--- src/rtl/round_judge.sv ---
// Rock/paper/scissors round judge: captures both player choices, reports the one-hot combination,
// keeps both scores and flags the match winner. Define ROUND_JUDGE_DRAW_CNT_EN to build the draw counter.
//
// state   | meaning
// COLLECT | waiting for both players to lock a valid choice
// RESULT  | combination and scores presented, waiting for round_ack
// OVER    | a player reached WIN_SCORE, holding until new_game
module round_judge #(
  parameter int WIN_SCORE = 3,
  parameter int SCORE_W   = 2
) (
  input  logic               clk,
  input  logic               reset,
  input  logic               new_game,
  input  logic [1:0]         p1_sel,
  input  logic               p1_lock,
  input  logic [1:0]         p2_sel,
  input  logic               p2_lock,
  input  logic               round_ack,
  output logic               p1_locked,
  output logic               p2_locked,
  output logic [8:0]         combo,
  output logic               match_over,
  output logic               p1_won,
  output logic [SCORE_W-1:0] p1_score,
  output logic [SCORE_W-1:0] p2_score,
  output logic [3:0]         draws
);

  localparam logic [SCORE_W-1:0] WIN_S = SCORE_W'(WIN_SCORE);

  typedef enum logic [1:0] {
    COLLECT = 2'd0,
    RESULT  = 2'd1,
    OVER    = 2'd2
  } state_t;

  state_t state, state_nxt;

  logic [1:0]         p1_ch, p2_ch;
  logic [1:0]         p1_ch_nxt, p2_ch_nxt;
  logic               p1_locked_nxt, p2_locked_nxt;
  logic [8:0]         combo_nxt;
  logic               match_over_nxt, p1_won_nxt;
  logic [SCORE_W-1:0] p1_score_nxt, p2_score_nxt;

  logic               p1_acc, p2_acc;
  logic               enter_result;
  logic               p1_win, p2_win;
  logic [3:0]         combo_idx;
  logic [8:0]         combo_hot;

  // Choices are only ever 0..2 once captured, so the index stays within 0..8.
  assign combo_idx = 4'(p1_ch) * 4'd3 + 4'(p2_ch);
  assign combo_hot = 9'd1 << combo_idx;

  assign p1_win = (p1_ch == 2'd1 && p2_ch == 2'd0) ||
                  (p1_ch == 2'd2 && p2_ch == 2'd1) ||
                  (p1_ch == 2'd0 && p2_ch == 2'd2);
  assign p2_win = (p2_ch == 2'd1 && p1_ch == 2'd0) ||
                  (p2_ch == 2'd2 && p1_ch == 2'd1) ||
                  (p2_ch == 2'd0 && p1_ch == 2'd2);

  assign p1_acc = (state == COLLECT) && p1_lock && !p1_locked && (p1_sel != 2'd3);
  assign p2_acc = (state == COLLECT) && p2_lock && !p2_locked && (p2_sel != 2'd3);
  assign enter_result = (state == COLLECT) && p1_locked && p2_locked && !new_game;

  always_ff @(posedge clk or negedge reset) begin
    if (!reset) state <= COLLECT;
    else        state <= state_nxt;
  end

  always_comb begin
    state_nxt = state;
    if (new_game) begin
      state_nxt = COLLECT;
    end else begin
      case (state)
        COLLECT: if (p1_locked && p2_locked) state_nxt = RESULT;
        RESULT:  if (round_ack) state_nxt = match_over ? OVER : COLLECT;
        OVER:    state_nxt = OVER;
        default: state_nxt = COLLECT;
      endcase
    end
  end

  always_comb begin
    p1_ch_nxt      = p1_ch;
    p2_ch_nxt      = p2_ch;
    p1_locked_nxt  = p1_locked;
    p2_locked_nxt  = p2_locked;
    combo_nxt      = combo;
    match_over_nxt = match_over;
    p1_won_nxt     = p1_won;
    p1_score_nxt   = p1_score;
    p2_score_nxt   = p2_score;
    if (new_game) begin
      p1_ch_nxt      = 2'd0;
      p2_ch_nxt      = 2'd0;
      p1_locked_nxt  = 1'b0;
      p2_locked_nxt  = 1'b0;
      combo_nxt      = 9'd0;
      match_over_nxt = 1'b0;
      p1_won_nxt     = 1'b0;
      p1_score_nxt   = '0;
      p2_score_nxt   = '0;
    end else begin
      if (p1_acc) begin
        p1_ch_nxt     = p1_sel;
        p1_locked_nxt = 1'b1;
      end
      if (p2_acc) begin
        p2_ch_nxt     = p2_sel;
        p2_locked_nxt = 1'b1;
      end
      if (enter_result) begin
        combo_nxt = combo_hot;
        if (p1_win && p1_score != WIN_S) p1_score_nxt = p1_score + SCORE_W'(1);
        if (p2_win && p2_score != WIN_S) p2_score_nxt = p2_score + SCORE_W'(1);
        match_over_nxt = (p1_score_nxt == WIN_S) || (p2_score_nxt == WIN_S);
        p1_won_nxt     = (p1_score_nxt == WIN_S);
      end
      if (state == RESULT && round_ack) begin
        combo_nxt     = 9'd0;
        p1_locked_nxt = 1'b0;
        p2_locked_nxt = 1'b0;
      end
    end
  end

  always_ff @(posedge clk or negedge reset) begin
    if (!reset) begin
      p1_ch      <= 2'd0;
      p2_ch      <= 2'd0;
      p1_locked  <= 1'b0;
      p2_locked  <= 1'b0;
      combo      <= 9'd0;
      match_over <= 1'b0;
      p1_won     <= 1'b0;
      p1_score   <= '0;
      p2_score   <= '0;
    end else begin
      p1_ch      <= p1_ch_nxt;
      p2_ch      <= p2_ch_nxt;
      p1_locked  <= p1_locked_nxt;
      p2_locked  <= p2_locked_nxt;
      combo      <= combo_nxt;
      match_over <= match_over_nxt;
      p1_won     <= p1_won_nxt;
      p1_score   <= p1_score_nxt;
      p2_score   <= p2_score_nxt;
    end
  end

`ifdef ROUND_JUDGE_DRAW_CNT_EN
  logic [3:0] draw_q;

  // Consecutive draws: bumps on each drawn round, cleared by any decisive one.
  always_ff @(posedge clk or negedge reset) begin
    if (!reset) begin
      draw_q <= 4'd0;
    end else if (new_game) begin
      draw_q <= 4'd0;
    end else if (enter_result) begin
      if (p1_win || p2_win)    draw_q <= 4'd0;
      else if (draw_q != 4'hf) draw_q <= draw_q + 4'd1;
    end
  end

  assign draws = draw_q;
`else
  assign draws = 4'd0;
`endif

endmodule

--- config.mk ---
export PLATFORM = asap7
export DESIGN_NAME = round_judge
export DESIGN_NICKNAME = d
export VERILOG_FILES = /design/src/rtl/round_judge.sv
export SDC_FILE = /design/constraint.sdc
export NUM_CORES = 1
export LEC_CHECK = 0
export ABC_AREA = 1
export BUFFER_PORTS_ARGS = -buffer_cell BUFx2_ASAP7_75t_R
export CAP_MARGIN = 20
export CORE_MARGIN = 1
export CORE_UTILIZATION = 41
export CORNER = BC
export CTS_BUF_LIST = BUFx8_ASAP7_75t_R
export CTS_CLUSTER_DIAMETER = 5
export DETAILED_ROUTE_END_ITERATION = 8
export PLACE_DENSITY = 0.61
export SLEW_MARGIN = 0
export SYNTH_ARGS = -nofsm -noshare
export SYNTH_HDL_FRONTEND = slang
export SYNTH_SLANG_ARGS = --single-unit
--- constraint.sdc ---
# times in ps, capacitances in fF
create_clock -name clk -period 220 [get_ports clk]
set_input_delay 44 -clock clk [delete_from_list [all_inputs] [get_ports clk]]
set_output_delay 44 -clock clk [all_outputs]
set_load 10 [all_outputs]
==> results.sh, run 1 <==
export IMPL_post_route_fraction_of_the_period_consumed_by_the_critical_path_pct=86.2
export IMPL_r2r_cells=7
export IMPL_number_of_global_route_vias_before_repair=1416
export IMPL_tns_ps=0
export IMPL_crit_buf_inv=1
export IMPL_clock_latency_ps=34
export IMPL_io_pins=31
export IMPL_critical_path_endpoint_type="register"
export IMPL_worst_slew_pin_transition_ps=77.5
export IMPL_worst_path_dominant_cell_family="flip-flops"
export IMPL_yosys_most_used_dff="DFFASRHQNx1_ASAP7_75t_R"
export IMPL_tritoncts="done"
export IMPL_seq_total_area_yosys_pct=39.7
export IMPL_core_rows=26
export IMPL_ctsHtreeMaxLevel=1
export IMPL_net_count_of_the_finished_layout=218
export IMPL_cp_data_required_time_ps=241
export IMPL_yosys_area_top_type_share_pct=39.7
export IMPL_synthTopCellsByArea="DFFASRHQNx1_ASAP7_75t_R, NOR2x1_ASAP7_75t_R, NAND2x1_ASAP7_75t_R"
export IMPL_detailedRoute_firstIterationViolations=41
export IMPL_startpoint_type="register"
export IMPL_dpl_wire_length_um=299
export IMPL_post_synthesis_instance_total=160
export IMPL_ctsRootBufferMaster="BUFx8_ASAP7_75t_R"
export IMPL_total_power_mw=0.324
export IMPL_io_buffer_count=26
export IMPL_cts_reportedPaths_clkPinSlew_ps=12
export IMPL_gp_routability_congestion=0.502
export IMPL_min_path_type="in -> async"
export IMPL_cts_buffers_inserted=3
export IMPL_utilization_after_layout_pct=51.1
export IMPL_async_reset_ff_share_pct=100
export IMPL_fmax_mhz=5280
export IMPL_tritoncts_num_sinks=23
export IMPL_die_width_um=9.32
export IMPL_netlist_area_um2=22.0
export IMPL_setup_reg_to_reg_worst_slack_ps=30
export IMPL_yosys_register_bits=23
export IMPL_drt_antenna_violating_nets=0
export IMPL_grt_max_degree=24
export IMPL_timing_rr_end="match_over$_DFFE_PN0P_"
export IMPL_place_ws_ps=33.6
export IMPL_finClkSkew_ps=1.50
export IMPL_slowest_delay_ps=72
export IMPL_num_antenna_cells=0
export IMPL_cts_buffer_depth=2
export IMPL_route_detailed_wl_per_inst_um=1.39
export IMPL_die_area_um2=86.9
export IMPL_timing_max_transition_violations_final=0
export IMPL_synth_lib_cells_used_distinct=29
export IMPL_category_of_the_critical_setup_timing_path="reg -> reg"
export IMPL_yosysTopAreaCell="DFFASRHQNx1_ASAP7_75t_R"
export IMPL_finalNonFillerCells=259
export IMPL_syn2layout_area_growth_pct=19.0
export IMPL_vias=1401
export IMPL_clock_power_share_pct=34.7
export IMPL_first_pass_iters=3
export IMPL_post_cts_resized=0
export IMPL_placedCellCount=255
export IMPL_post_cts_setup_buffers=0
export IMPL_cts_hold_buffers_added=0
export IMPL_timing_final_ws_setup_ps=30.4
export IMPL_finalWirelength_um=360
export IMPL_core_area_um2=51.2
export IMPL_max_cap_violations=0
export IMPL_critPathArrivalTime_ps=210
export IMPL_layout_min_cycle_time_ps=190
export IMPL_proportion_of_layout_cells_with_a_drive_suffix_above_1_pct=26.1
export IMPL_initial_cell_density_of_the_core_pct=42.9
export IMPL_rsz_0062_raised_after_global_routing="no"
export IMPL_share_seq_of_total_power_pct=34.4
export IMPL_worstPathMaxFanout=7
export IMPL_grt_first_pass_wirelength_um=616
export IMPL_post_dp_cell_area_um2=25.6
export IMPL_final_hold_violation_count=0
export IMPL_combinationalPowerShare_pct=31.0
export IMPL_whs_ps=19.9
export IMPL_outcome="completed"
export IMPL_max_slew_margin_rel_pct=75.8
export IMPL_worstPathCellList="INVx5 -> NAND2x2 -> NOR2x1 -> NOR3x1 -> AOI21x1 -> AOI21x1 -> NAND2x2"
export IMPL_ratio_of_total_power_to_cell_area_nw_per_um2=12400
export IMPL_timing_critical_path_slowest_stage_cell="DFFASRHQNx1_ASAP7_75t_R"
export IMPL_p_switching_mw=0.132
export IMPL_summed_area_of_non_filler_cells_in_the_final_layout_um2=26.2
export IMPL_synth_common_cells="DFFASRHQNx1_ASAP7_75t_R, INVx1_ASAP7_75t_R, NOR2x1_ASAP7_75t_R"
export IMPL_maximum_vdd_drop_mv=3.19
export IMPL_setup_viol=0
export IMPL_internal_pwr_total_mw=0.192
export IMPL_r2r_start="p1_ch[0]$_DFFE_PN0P_"
export IMPL_leakagePower_nw=12.0
export IMPL_gr_total_overflow=0
export IMPL_drt_vias_per_instance=5.41
export IMPL_drcViolationCount=0
export IMPL_fp_dieH_um=9.32
export IMPL_switching_share_of_power_pct=40.7
export IMPL_track_usage_pct=5.53
export IMPL_post_synth_cell_area_avg_um2=0.137
export IMPL_synthesis_yosys_warnings=1
==> power by group through the flow <==
| stage | clock network [mW] | registers [mW] | logic, mW |
|---|---|---|---|
| final | 0.112 | 0.111 | 0.100 |
| after global routing | 0.119 | 0.112 | 0.105 |
| after CTS | 0.115 | 0.111 | 0.101 |
| after detailed placement | 0 | 0.114 | 0.101 |
| after global placement | 0 | 0.114 | 0.0999 |
| after floorplan | 0 | 0.107 | 0.0987 |
==> sequential cells by signal, summed over array words and instances (netlist names) <==
name and count:
p1_score 2, p2_ch 2, combo 9, p1_ch 2
p2_score 2, p2_locked 1, state 2, p1_won 1
match_over 1, p1_locked 1
==> worst register-to-register path, delay by kind of cell, from the launching register on <==
kind                   cells  stage delay [ps]
AO/OA/AOI/OAI              2               32
flip-flops                 1               72
AND/OR/NAND/NOR            4               56
buffers and inverters      1               15
==> layer usage <==
| layer | vias up | global-route usage [%] | routed length [um] |
|---|---|---|---|
| M2 | 758 | 11.8 | 140 |
| M7 | - | 0 | 0 |
| M6 | 0 | 0 | 0 |
| M5 | 0 | 2.79 | 16 |
| M4 | 15 | 1.92 | 35 |
| M3 | 71 | 10.7 | 168 |
| M1 | 557 | - | - |
==> final cells by class <==
type,instances,area [um2]
Fill cell,280,25.0
Multi-Input combinational cell,96,10.7
Sequential cell,23,8.72
Timing Repair Buffer,27,1.98
Tap cell,52,1.52
Inverter,30,1.49
Tie cell,27,1.18
Clock buffer,3,0.525
Clock inverter,1,0.0437
==> layout by cell type, fill, tap and decap left out, drive strengths merged <==
cell / instances
AOI211: 4
BUF: 30
TIEHI: 23
OR2: 1
XOR2: 1
INV: 31
NOR3: 4
AND2: 7
DFFASRHQN: 23
TIELO: 4
AOI21: 10
OAI21: 8
OR3: 1
NAND2: 20
OA211: 1
NAND3: 4
AO22: 5
AO21: 8
NOR2: 22
==> kinds of logic after synthesis <==
group / count (synthesis) / share of synthesized area [%]
simple gates: 59 / 28.3
buf+inv: 39 / 11.2
flops: 23 / 39.7
xor+xnor: 1 / 0.796
compound gates: 36 / 19.6
other cells: 2 / 0.398
==> how the worst max path moves through the flow <==
stage               cells past startpoint                  start                     end  slack [ps]
global route                            7   p1_ch[0]$_DFFE_PN0P_  match_over$_DFFE_PN0P_          27
CTS                                     7   p1_ch[0]$_DFFE_PN0P_  match_over$_DFFE_PN0P_          32
finish                                  7   p1_ch[0]$_DFFE_PN0P_  match_over$_DFFE_PN0P_          30
detailed placement                      7   p1_ch[0]$_DFFE_PN0P_  match_over$_DFFE_PN0P_          34
floorplan                               6  p1_locked$_DFFE_PN0P_    combo[0]$_DFFE_PN0P_          45
global placement                        7   p1_ch[0]$_DFFE_PN0P_  match_over$_DFFE_PN0P_          36
(Power assumes the default switching activity.)
==> run 2, diff against run 1 <==
--- a/config.mk
+++ b/config.mk
@@ -14,7 +14,9 @@
 export CTS_BUF_LIST = BUFx8_ASAP7_75t_R
 export CTS_CLUSTER_DIAMETER = 5
 export DETAILED_ROUTE_END_ITERATION = 8
+export GPL_TIMING_DRIVEN = 0
 export PLACE_DENSITY = 0.61
+export SETUP_SLACK_MARGIN = 20.0
 export SLEW_MARGIN = 0
 export SYNTH_ARGS = -nofsm -noshare
 export SYNTH_HDL_FRONTEND = slang
==> run 2 against run 1 <==
  * Highest routed layer unchanged
  * Worst setup slack gained 10 ps
  * Clock skew shrank 0.33 ps
  * Hold slack lost 1.4 ps
  * Sequential power shrank 5%
  * Fmax grew 5.6%
  * Clock power is essentially flat
  * First-iteration DRC count shrank 95%
  * Design area grew 3.4%
  * Via count shrank 0.93%
  * Final cell count grew 3.1%
==> results.sh, run 2 (synthesis results as in run 1) <==
export IMPL_outcome="completed"
export IMPL_ctsHtreeMaxLevel=1
export IMPL_critPathArrivalTime_ps=201
export IMPL_ratio_of_total_power_to_cell_area_nw_per_um2=12300
export IMPL_worstPathMaxFanout=5
export IMPL_max_cap_violations=0
export IMPL_timing_critical_path_slowest_stage_cell="DFFASRHQNx1_ASAP7_75t_R"
export IMPL_drt_vias_per_instance=5.20
export IMPL_io_pins=31
export IMPL_finClkSkew_ps=1.17
export IMPL_most_common_layout_cells="BUFx2_ASAP7_75t_R, INVx1_ASAP7_75t_R, DFFASRHQNx1_ASAP7_75t_R, TIEHIx1_ASAP7_75t_R, NOR2x1_ASAP7_75t_R"
export IMPL_finalWirelength_um=363
export IMPL_cts_hold_buffers_added=0
export IMPL_globalRoutem3Util_pct=11.6
export IMPL_drcViolationCount=0
export IMPL_cts_reportedPaths_clkPinSlew_ps=13
export IMPL_worst_slew_pin_transition_ps=73.9
export IMPL_m3WireLength_um=183
export IMPL_min_path_type="in -> async"
export IMPL_route_detailed_wl_per_inst_um=1.36
export IMPL_layout_min_cycle_time_ps=180
export IMPL_startpoint_type="register"
export IMPL_post_cts_resized=0
export IMPL_initial_cell_density_of_the_core_pct=42.9
export IMPL_leakagePower_nw=13.0
export IMPL_slowest_delay_ps=62
export IMPL_layout_commonest_cell="BUFx2_ASAP7_75t_R"
export IMPL_registers_top_by_ff_count="combo"
export IMPL_tritoncts_num_sinks=23
export IMPL_num_antenna_cells=0
export IMPL_n_fill_cell=283
export IMPL_wl_m4_um=28
export IMPL_rsz_0062_raised_after_global_routing="no"
export IMPL_vias=1388
export IMPL_first_pass_iters=2
export IMPL_timing_max_transition_violations_final=0
export IMPL_max_slew_margin_rel_pct=76.9
export IMPL_io_buffer_count=26
export IMPL_utilization_after_layout_pct=52.8
export IMPL_drt_antenna_violating_nets=0
export IMPL_tritoncts="done"
export IMPL_grt_max_degree=24
export IMPL_worstPathCellList="INVx2 -> NAND2x2 -> NOR2x1 -> NOR3x1 -> AOI21x1 -> AOI21x1 -> NAND2x2"
export IMPL_cts_buffers_inserted=3
export IMPL_gr_total_overflow=0
export IMPL_final_hold_violation_count=0
export IMPL_grt_first_pass_wirelength_um=612
export IMPL_syn2layout_area_growth_pct=23.1
export IMPL_gp_routability_congestion=0.518
export IMPL_fmax_mhz=5570
export IMPL_die_area_um2=86.9
export IMPL_grt_m2_usage_pct=10.7
export IMPL_critical_path_endpoint_type="register"
export IMPL_proportion_of_layout_cells_with_a_drive_suffix_above_1_pct=28.8
export IMPL_tns_ps=0
export IMPL_clock_latency_ps=34
export IMPL_post_cts_setup_buffers=0
export IMPL_detailedRoute_firstIterationViolations=2
export IMPL_cp_data_required_time_ps=241
export IMPL_category_of_the_critical_setup_timing_path="reg -> reg"
export IMPL_route_layer_m2_wl_um=139
export IMPL_core_rows=26
export IMPL_worst_path_dominant_cell_family="flip-flops"
export IMPL_net_count_of_the_finished_layout=226
export IMPL_die_width_um=9.32
export IMPL_crit_buf_inv=1
export IMPL_core_area_um2=51.2
export IMPL_ctsRootBufferMaster="BUFx8_ASAP7_75t_R"
export IMPL_cts_buffer_depth=2
export IMPL_maximum_vdd_drop_mv=4.43
export IMPL_track_usage_pct=5.41
export IMPL_number_of_global_route_vias_before_repair=1404
export IMPL_post_route_fraction_of_the_period_consumed_by_the_critical_path_pct=81.6
export IMPL_global_routing_s_busiest_layer="M3"
export IMPL_m4_usage_pct=2.11
export IMPL_cp_startpoint="p1_ch[1]$_DFFE_PN0P_"
export IMPL_largest_register_ff_count=9
export IMPL_setup_viol=0
export IMPL_dpl_wire_length_um=298
export IMPL_r2r_start="p1_ch[1]$_DFFE_PN0P_"
export IMPL_fp_dieH_um=9.32
[run 2: cell count changes in the layout (fill, tap and decap cells not counted), sizes merged]
cell  previous run  this run
BUF             30        38
[run 2: final timing paths]
path | end | slack, ps | depth (start not counted)
max reg2reg | match_over$_DFFE_PN0P_ | 40 | 7
max in group asynchronous | combo[3]$_DFFE_PN0P_ | 186 | 1
min reg2reg | p2_score[1]$_DFFE_PN0P_ | 41 | 1
min in group clk | p1_ch[1]$_DFFE_PN0P_ | 25 | 3
max | match_over$_DFFE_PN0P_ | 40 | 7
min | match_over$_DFFE_PN0P_ | 18 | 1
[run 2: area by class of cell]
type | count | area (um2) | area share [%]
multi-input combinational | 96 | 10.7 | 39.6
inverter | 30 | 1.49 | 5.50
tie | 27 | 1.18 | 4.37
timing repair buffer | 26 | 1.90 | 7.01
sequential | 23 | 8.72 | 32.2
clock buffer | 3 | 0.525 | 1.94
clock inverter | 1 | 0.0437 | 0.162
tap | 52 | 1.52 | 5.61
buffer | 9 | 0.977 | 3.61
[run 2: power by group]
part,internal (mW),total [mW],switching [mW]
Sequential,0.0991,0.105,0.00602
Clock,0.0631,0.113,0.0495
Combinational,0.0365,0.115,0.0780
Total,0.199,0.332,0.134
[run 2: routing by layer]
layer	share of wire (%)	up-vias
M1	-	573
M2	38	754
M3	50	48
M4	7.7	13
M5	3.3	0
M6	0	0
M7	0	-
[run 2: through the flow]
stage | cell area (um2) | cells | hold WS [ps] | power, mW | setup WS (ps)
6_report | 27.0 | 267 | 18.5 | 0.332 | 40.5
3_5_place_dp | 26.5 | 263 | 40.0 | 0.222 | 41.9
3_3_place_gp | 26.5 | 263 | 39.6 | 0.221 | 44.4
5_1_grt | 27.0 | 267 | 19.5 | 0.344 | 33.9
2_1_floorplan | 23.1 | 185 | 27.1 | 0.206 | 44.6
4_1_cts | 27.0 | 267 | 19.6 | 0.336 | 39.9
==> run 3, diff against run 2 <==
--- a/config.mk
+++ b/config.mk
@@ -5,7 +5,7 @@
 export SDC_FILE = /design/constraint.sdc
 export NUM_CORES = 1
 export LEC_CHECK = 0
-export ABC_AREA = 1
+export ABC_AREA = 0
 export BUFFER_PORTS_ARGS = -buffer_cell BUFx2_ASAP7_75t_R
 export CAP_MARGIN = 20
 export CORE_MARGIN = 1
@@ -15,7 +15,7 @@
 export CTS_CLUSTER_DIAMETER = 5
 export DETAILED_ROUTE_END_ITERATION = 8
 export GPL_TIMING_DRIVEN = 0
-export PLACE_DENSITY = 0.61
+export PLACE_DENSITY = 0.62
 export SETUP_SLACK_MARGIN = 20.0
 export SLEW_MARGIN = 0
 export SYNTH_ARGS = -nofsm -noshare
==> constraint.sdc (replaced) <==
# times in ps, capacitances in fF
create_clock -name clk -period 180 [get_ports clk]
set_input_delay 36 -clock clk [delete_from_list [all_inputs] [get_ports clk]]
set_output_delay 36 -clock clk [all_outputs]
set_load 10 [all_outputs]
==> run 3 against run 2 <==
  * Synthesized area is 15% lower
  * Register-to-register slack worse by 32 ps
  * Design area is 7.0% lower
==> results.sh, run 3 <==
export IMPL_outcome="completed"
export IMPL_utilization_after_layout_pct=58.0
export IMPL_yosys_register_bits=23
export IMPL_worst_path_dominant_cell_family="simple AND/OR/NAND/NOR gates"
export IMPL_ctsRootBufferMaster="BUFx8_ASAP7_75t_R"
export IMPL_layout_min_cycle_time_ps=171
export IMPL_slowest_delay_ps=43
export IMPL_drcViolationCount=0
export IMPL_route_layer_m2_wl_um=142
export IMPL_die_width_um=8.75
export IMPL_die_area_um2=76.5
export IMPL_vias=1384
export IMPL_rsz_0062_raised_after_global_routing="yes"
export IMPL_worstPathCellList="BUFx6f -> INVx5 -> OR4x1 -> AND3x2 -> OR3x1 -> OA211x2"
export IMPL_final_hold_violation_count=0
export IMPL_tritoncts="done"
export IMPL_num_antenna_cells=0
export IMPL_registers_top_by_ff_count="combo"
export IMPL_fmax_mhz=5840
export IMPL_synth_lib_cells_used_distinct=31
export IMPL_post_dp_cell_area_um2=23.3
export IMPL_crit_buf_inv=2
export IMPL_maximum_vdd_drop_mv=3.75
export IMPL_drt_vias_per_instance=5.56
export IMPL_yosys_area_top_type_share_pct=46.7
export IMPL_dpl_wire_length_um=265
export IMPL_post_synthesis_instance_total=132
export IMPL_cts_buffer_depth=2
export IMPL_max_cap_violations=0
export IMPL_ratio_of_total_power_to_cell_area_nw_per_um2=15000
export IMPL_clock_latency_ps=35
export IMPL_category_of_the_critical_setup_timing_path="reg -> reg"
export IMPL_drt_antenna_violating_nets=0
export IMPL_synthesis_yosys_warnings=1
export IMPL_leakagePower_nw=13.7
export IMPL_route_detailed_wl_per_inst_um=1.41
export IMPL_detailedRoute_firstIterationViolations=30
export IMPL_largest_register_ff_count=9
export IMPL_finalWirelength_um=350
export IMPL_cts_reportedPaths_clkPinSlew_ps=13
export IMPL_grt_max_degree=24
export IMPL_initial_cell_density_of_the_core_pct=43.0
export IMPL_critical_path_endpoint_type="register"
export IMPL_yosysTopAreaCell="DFFASRHQNx1_ASAP7_75t_R"
export IMPL_first_pass_iters=2
export IMPL_clock_power_share_pct=36.7
export IMPL_netlist_area_um2=18.7
export IMPL_io_pins=31
export IMPL_critPathArrivalTime_ps=202
export IMPL_worstPathMaxFanout=10
export IMPL_combinationalPowerShare_pct=30.4
export IMPL_tritoncts_num_sinks=23
export IMPL_post_synth_cell_area_avg_um2=0.141
export IMPL_internal_pwr_total_mw=0.243
export IMPL_setup_viol=0
export IMPL_yosys_most_used_dff="DFFASRHQNx1_ASAP7_75t_R"
export IMPL_cts_buffers_inserted=3
export IMPL_seq_total_area_yosys_pct=46.7
export IMPL_finClkSkew_ps=1.74
export IMPL_max_slew_margin_rel_pct=76.5
export IMPL_timing_critical_path_slowest_stage_cell="DFFASRHQNx1_ASAP7_75t_R"
export IMPL_min_path_type="in -> async"
export IMPL_whs_ps=11.8
export IMPL_core_rows=24
export IMPL_gr_total_overflow=0
export IMPL_proportion_of_layout_cells_with_a_drive_suffix_above_1_pct=38.3
export IMPL_most_common_layout_cells="BUFx2_ASAP7_75t_R, DFFASRHQNx1_ASAP7_75t_R, TIEHIx1_ASAP7_75t_R"
export IMPL_layout_commonest_cell="BUFx2_ASAP7_75t_R"
export IMPL_net_count_of_the_finished_layout=212
export IMPL_share_seq_of_total_power_pct=32.9
export IMPL_p_switching_mw=0.135
export IMPL_m3WireLength_um=171
export IMPL_track_usage_pct=5.84
export IMPL_synth_common_cells="DFFASRHQNx1_ASAP7_75t_R, INVx1_ASAP7_75t_R"
export IMPL_timing_max_transition_violations_final=0
export IMPL_summed_area_of_non_filler_cells_in_the_final_layout_um2=25.2
export IMPL_switching_share_of_power_pct=35.7
export IMPL_gp_routability_congestion=0.510
export IMPL_post_route_fraction_of_the_period_consumed_by_the_critical_path_pct=95.2
export IMPL_number_of_global_route_vias_before_repair=1293
export IMPL_cp_data_required_time_ps=210
export IMPL_async_reset_ff_share_pct=100
export IMPL_synthTopCellsByArea="DFFASRHQNx1_ASAP7_75t_R, INVx1_ASAP7_75t_R, AOI21x1_ASAP7_75t_R"
export IMPL_core_area_um2=43.4
export IMPL_placedCellCount=231
export IMPL_startpoint_type="register"
export IMPL_worst_slew_pin_transition_ps=75.2
export IMPL_wl_m4_um=22
export IMPL_io_buffer_count=26
export IMPL_grt_first_pass_wirelength_um=581
export IMPL_dr_max_layer_used="M5"
export IMPL_fp_dieH_um=8.75
export IMPL_finalNonFillerCells=249
export IMPL_ctsHtreeMaxLevel=1
export IMPL_syn2layout_area_growth_pct=34.7
run 3: cell types whose count changed after synthesis, sizes merged, moves of 7 or more:
cell,previous run,this run
NOR2,22,2
NAND2,20,5
AND3,0,7
OR4,0,7
run 3: power by group through the flow:
| stage | logic, mW | clock network (mW) | registers (mW) |
|---|---|---|---|
| floorplan | 0.0862 | 0 | 0.127 |
| global placement | 0.103 | 0 | 0.128 |
| detailed placement | 0.104 | 0 | 0.128 |
| CTS | 0.113 | 0.139 | 0.124 |
| global route | 0.120 | 0.145 | 0.124 |
| finish | 0.115 | 0.139 | 0.124 |
run 3: final timing paths:
path / from / endpoint / slack (ps) / cells after the start
max in group asynchronous: reset / p1_ch[1]$_DFFE_PN0P_ / 154 / 1
min reg2reg: combo[5]$_DFFE_PN0P_ / combo[5]$_DFFE_PN0P_ / 39 / 1
max reg2reg: p1_ch[0]$_DFFE_PN0P_ / p2_score[0]$_DFFE_PN0P_ / 9 / 6
max: p1_ch[0]$_DFFE_PN0P_ / p2_score[0]$_DFFE_PN0P_ / 9 / 6
min in group clk: p2_sel[1] / p2_ch[1]$_DFFE_PN0P_ / 21 / 2
min: reset / state[0]$_DFFE_PN0P_ / 12 / 1
run 3: repair_timing:
action,in CTS,in global routing
hold endpoints to repair,0,0
endpoints found under the setup margin,20,17
gates resized for setup,3,3
hold buffers,0,0
pin swaps,10,6
setup buffers,11,3
run 3: logic make-up after synthesis:
logic type	Yosys count	synth area share, %
AND/OR/NAND/NOR	37	18.6
buffers and inverters	36	12.1
AO/OA/AOI/OAI	32	20.4
flip-flops	23	46.7
XOR/XNOR	2	1.80
other	2	0.468
run 3: area by class of cell:
type	instances	area, um2
fillers	250	18.2
clock buffers	3	0.525
clock inverters	1	0.0437
multi-input cells	71	7.67
tie cells	27	1.18
well taps	48	1.40
plain buffers	10	1.09
repair buffers	40	3.24
flip-flops and latches	23	8.72
inverters	26	1.30
run 3: layer usage:
layer | global-route usage, % | vias up
M2 | 12.6 | 755
M7 | 0 | -
M3 | 11.4 | 56
M1 | - | 555
M6 | 0 | 0
M5 | 2.41 | 0
M4 | 2.14 | 18
run 3: per-stage QoR:
stage,setup TNS [ps],setup WS [ps],power [mW]
after floorplan,0,8.36,0.213
after global placement,-11.6,-2.97,0.231
after detailed placement,-14.8,-3.73,0.232
after CTS,0,9.97,0.376
after global routing,0,6.18,0.389
final,0,8.64,0.378
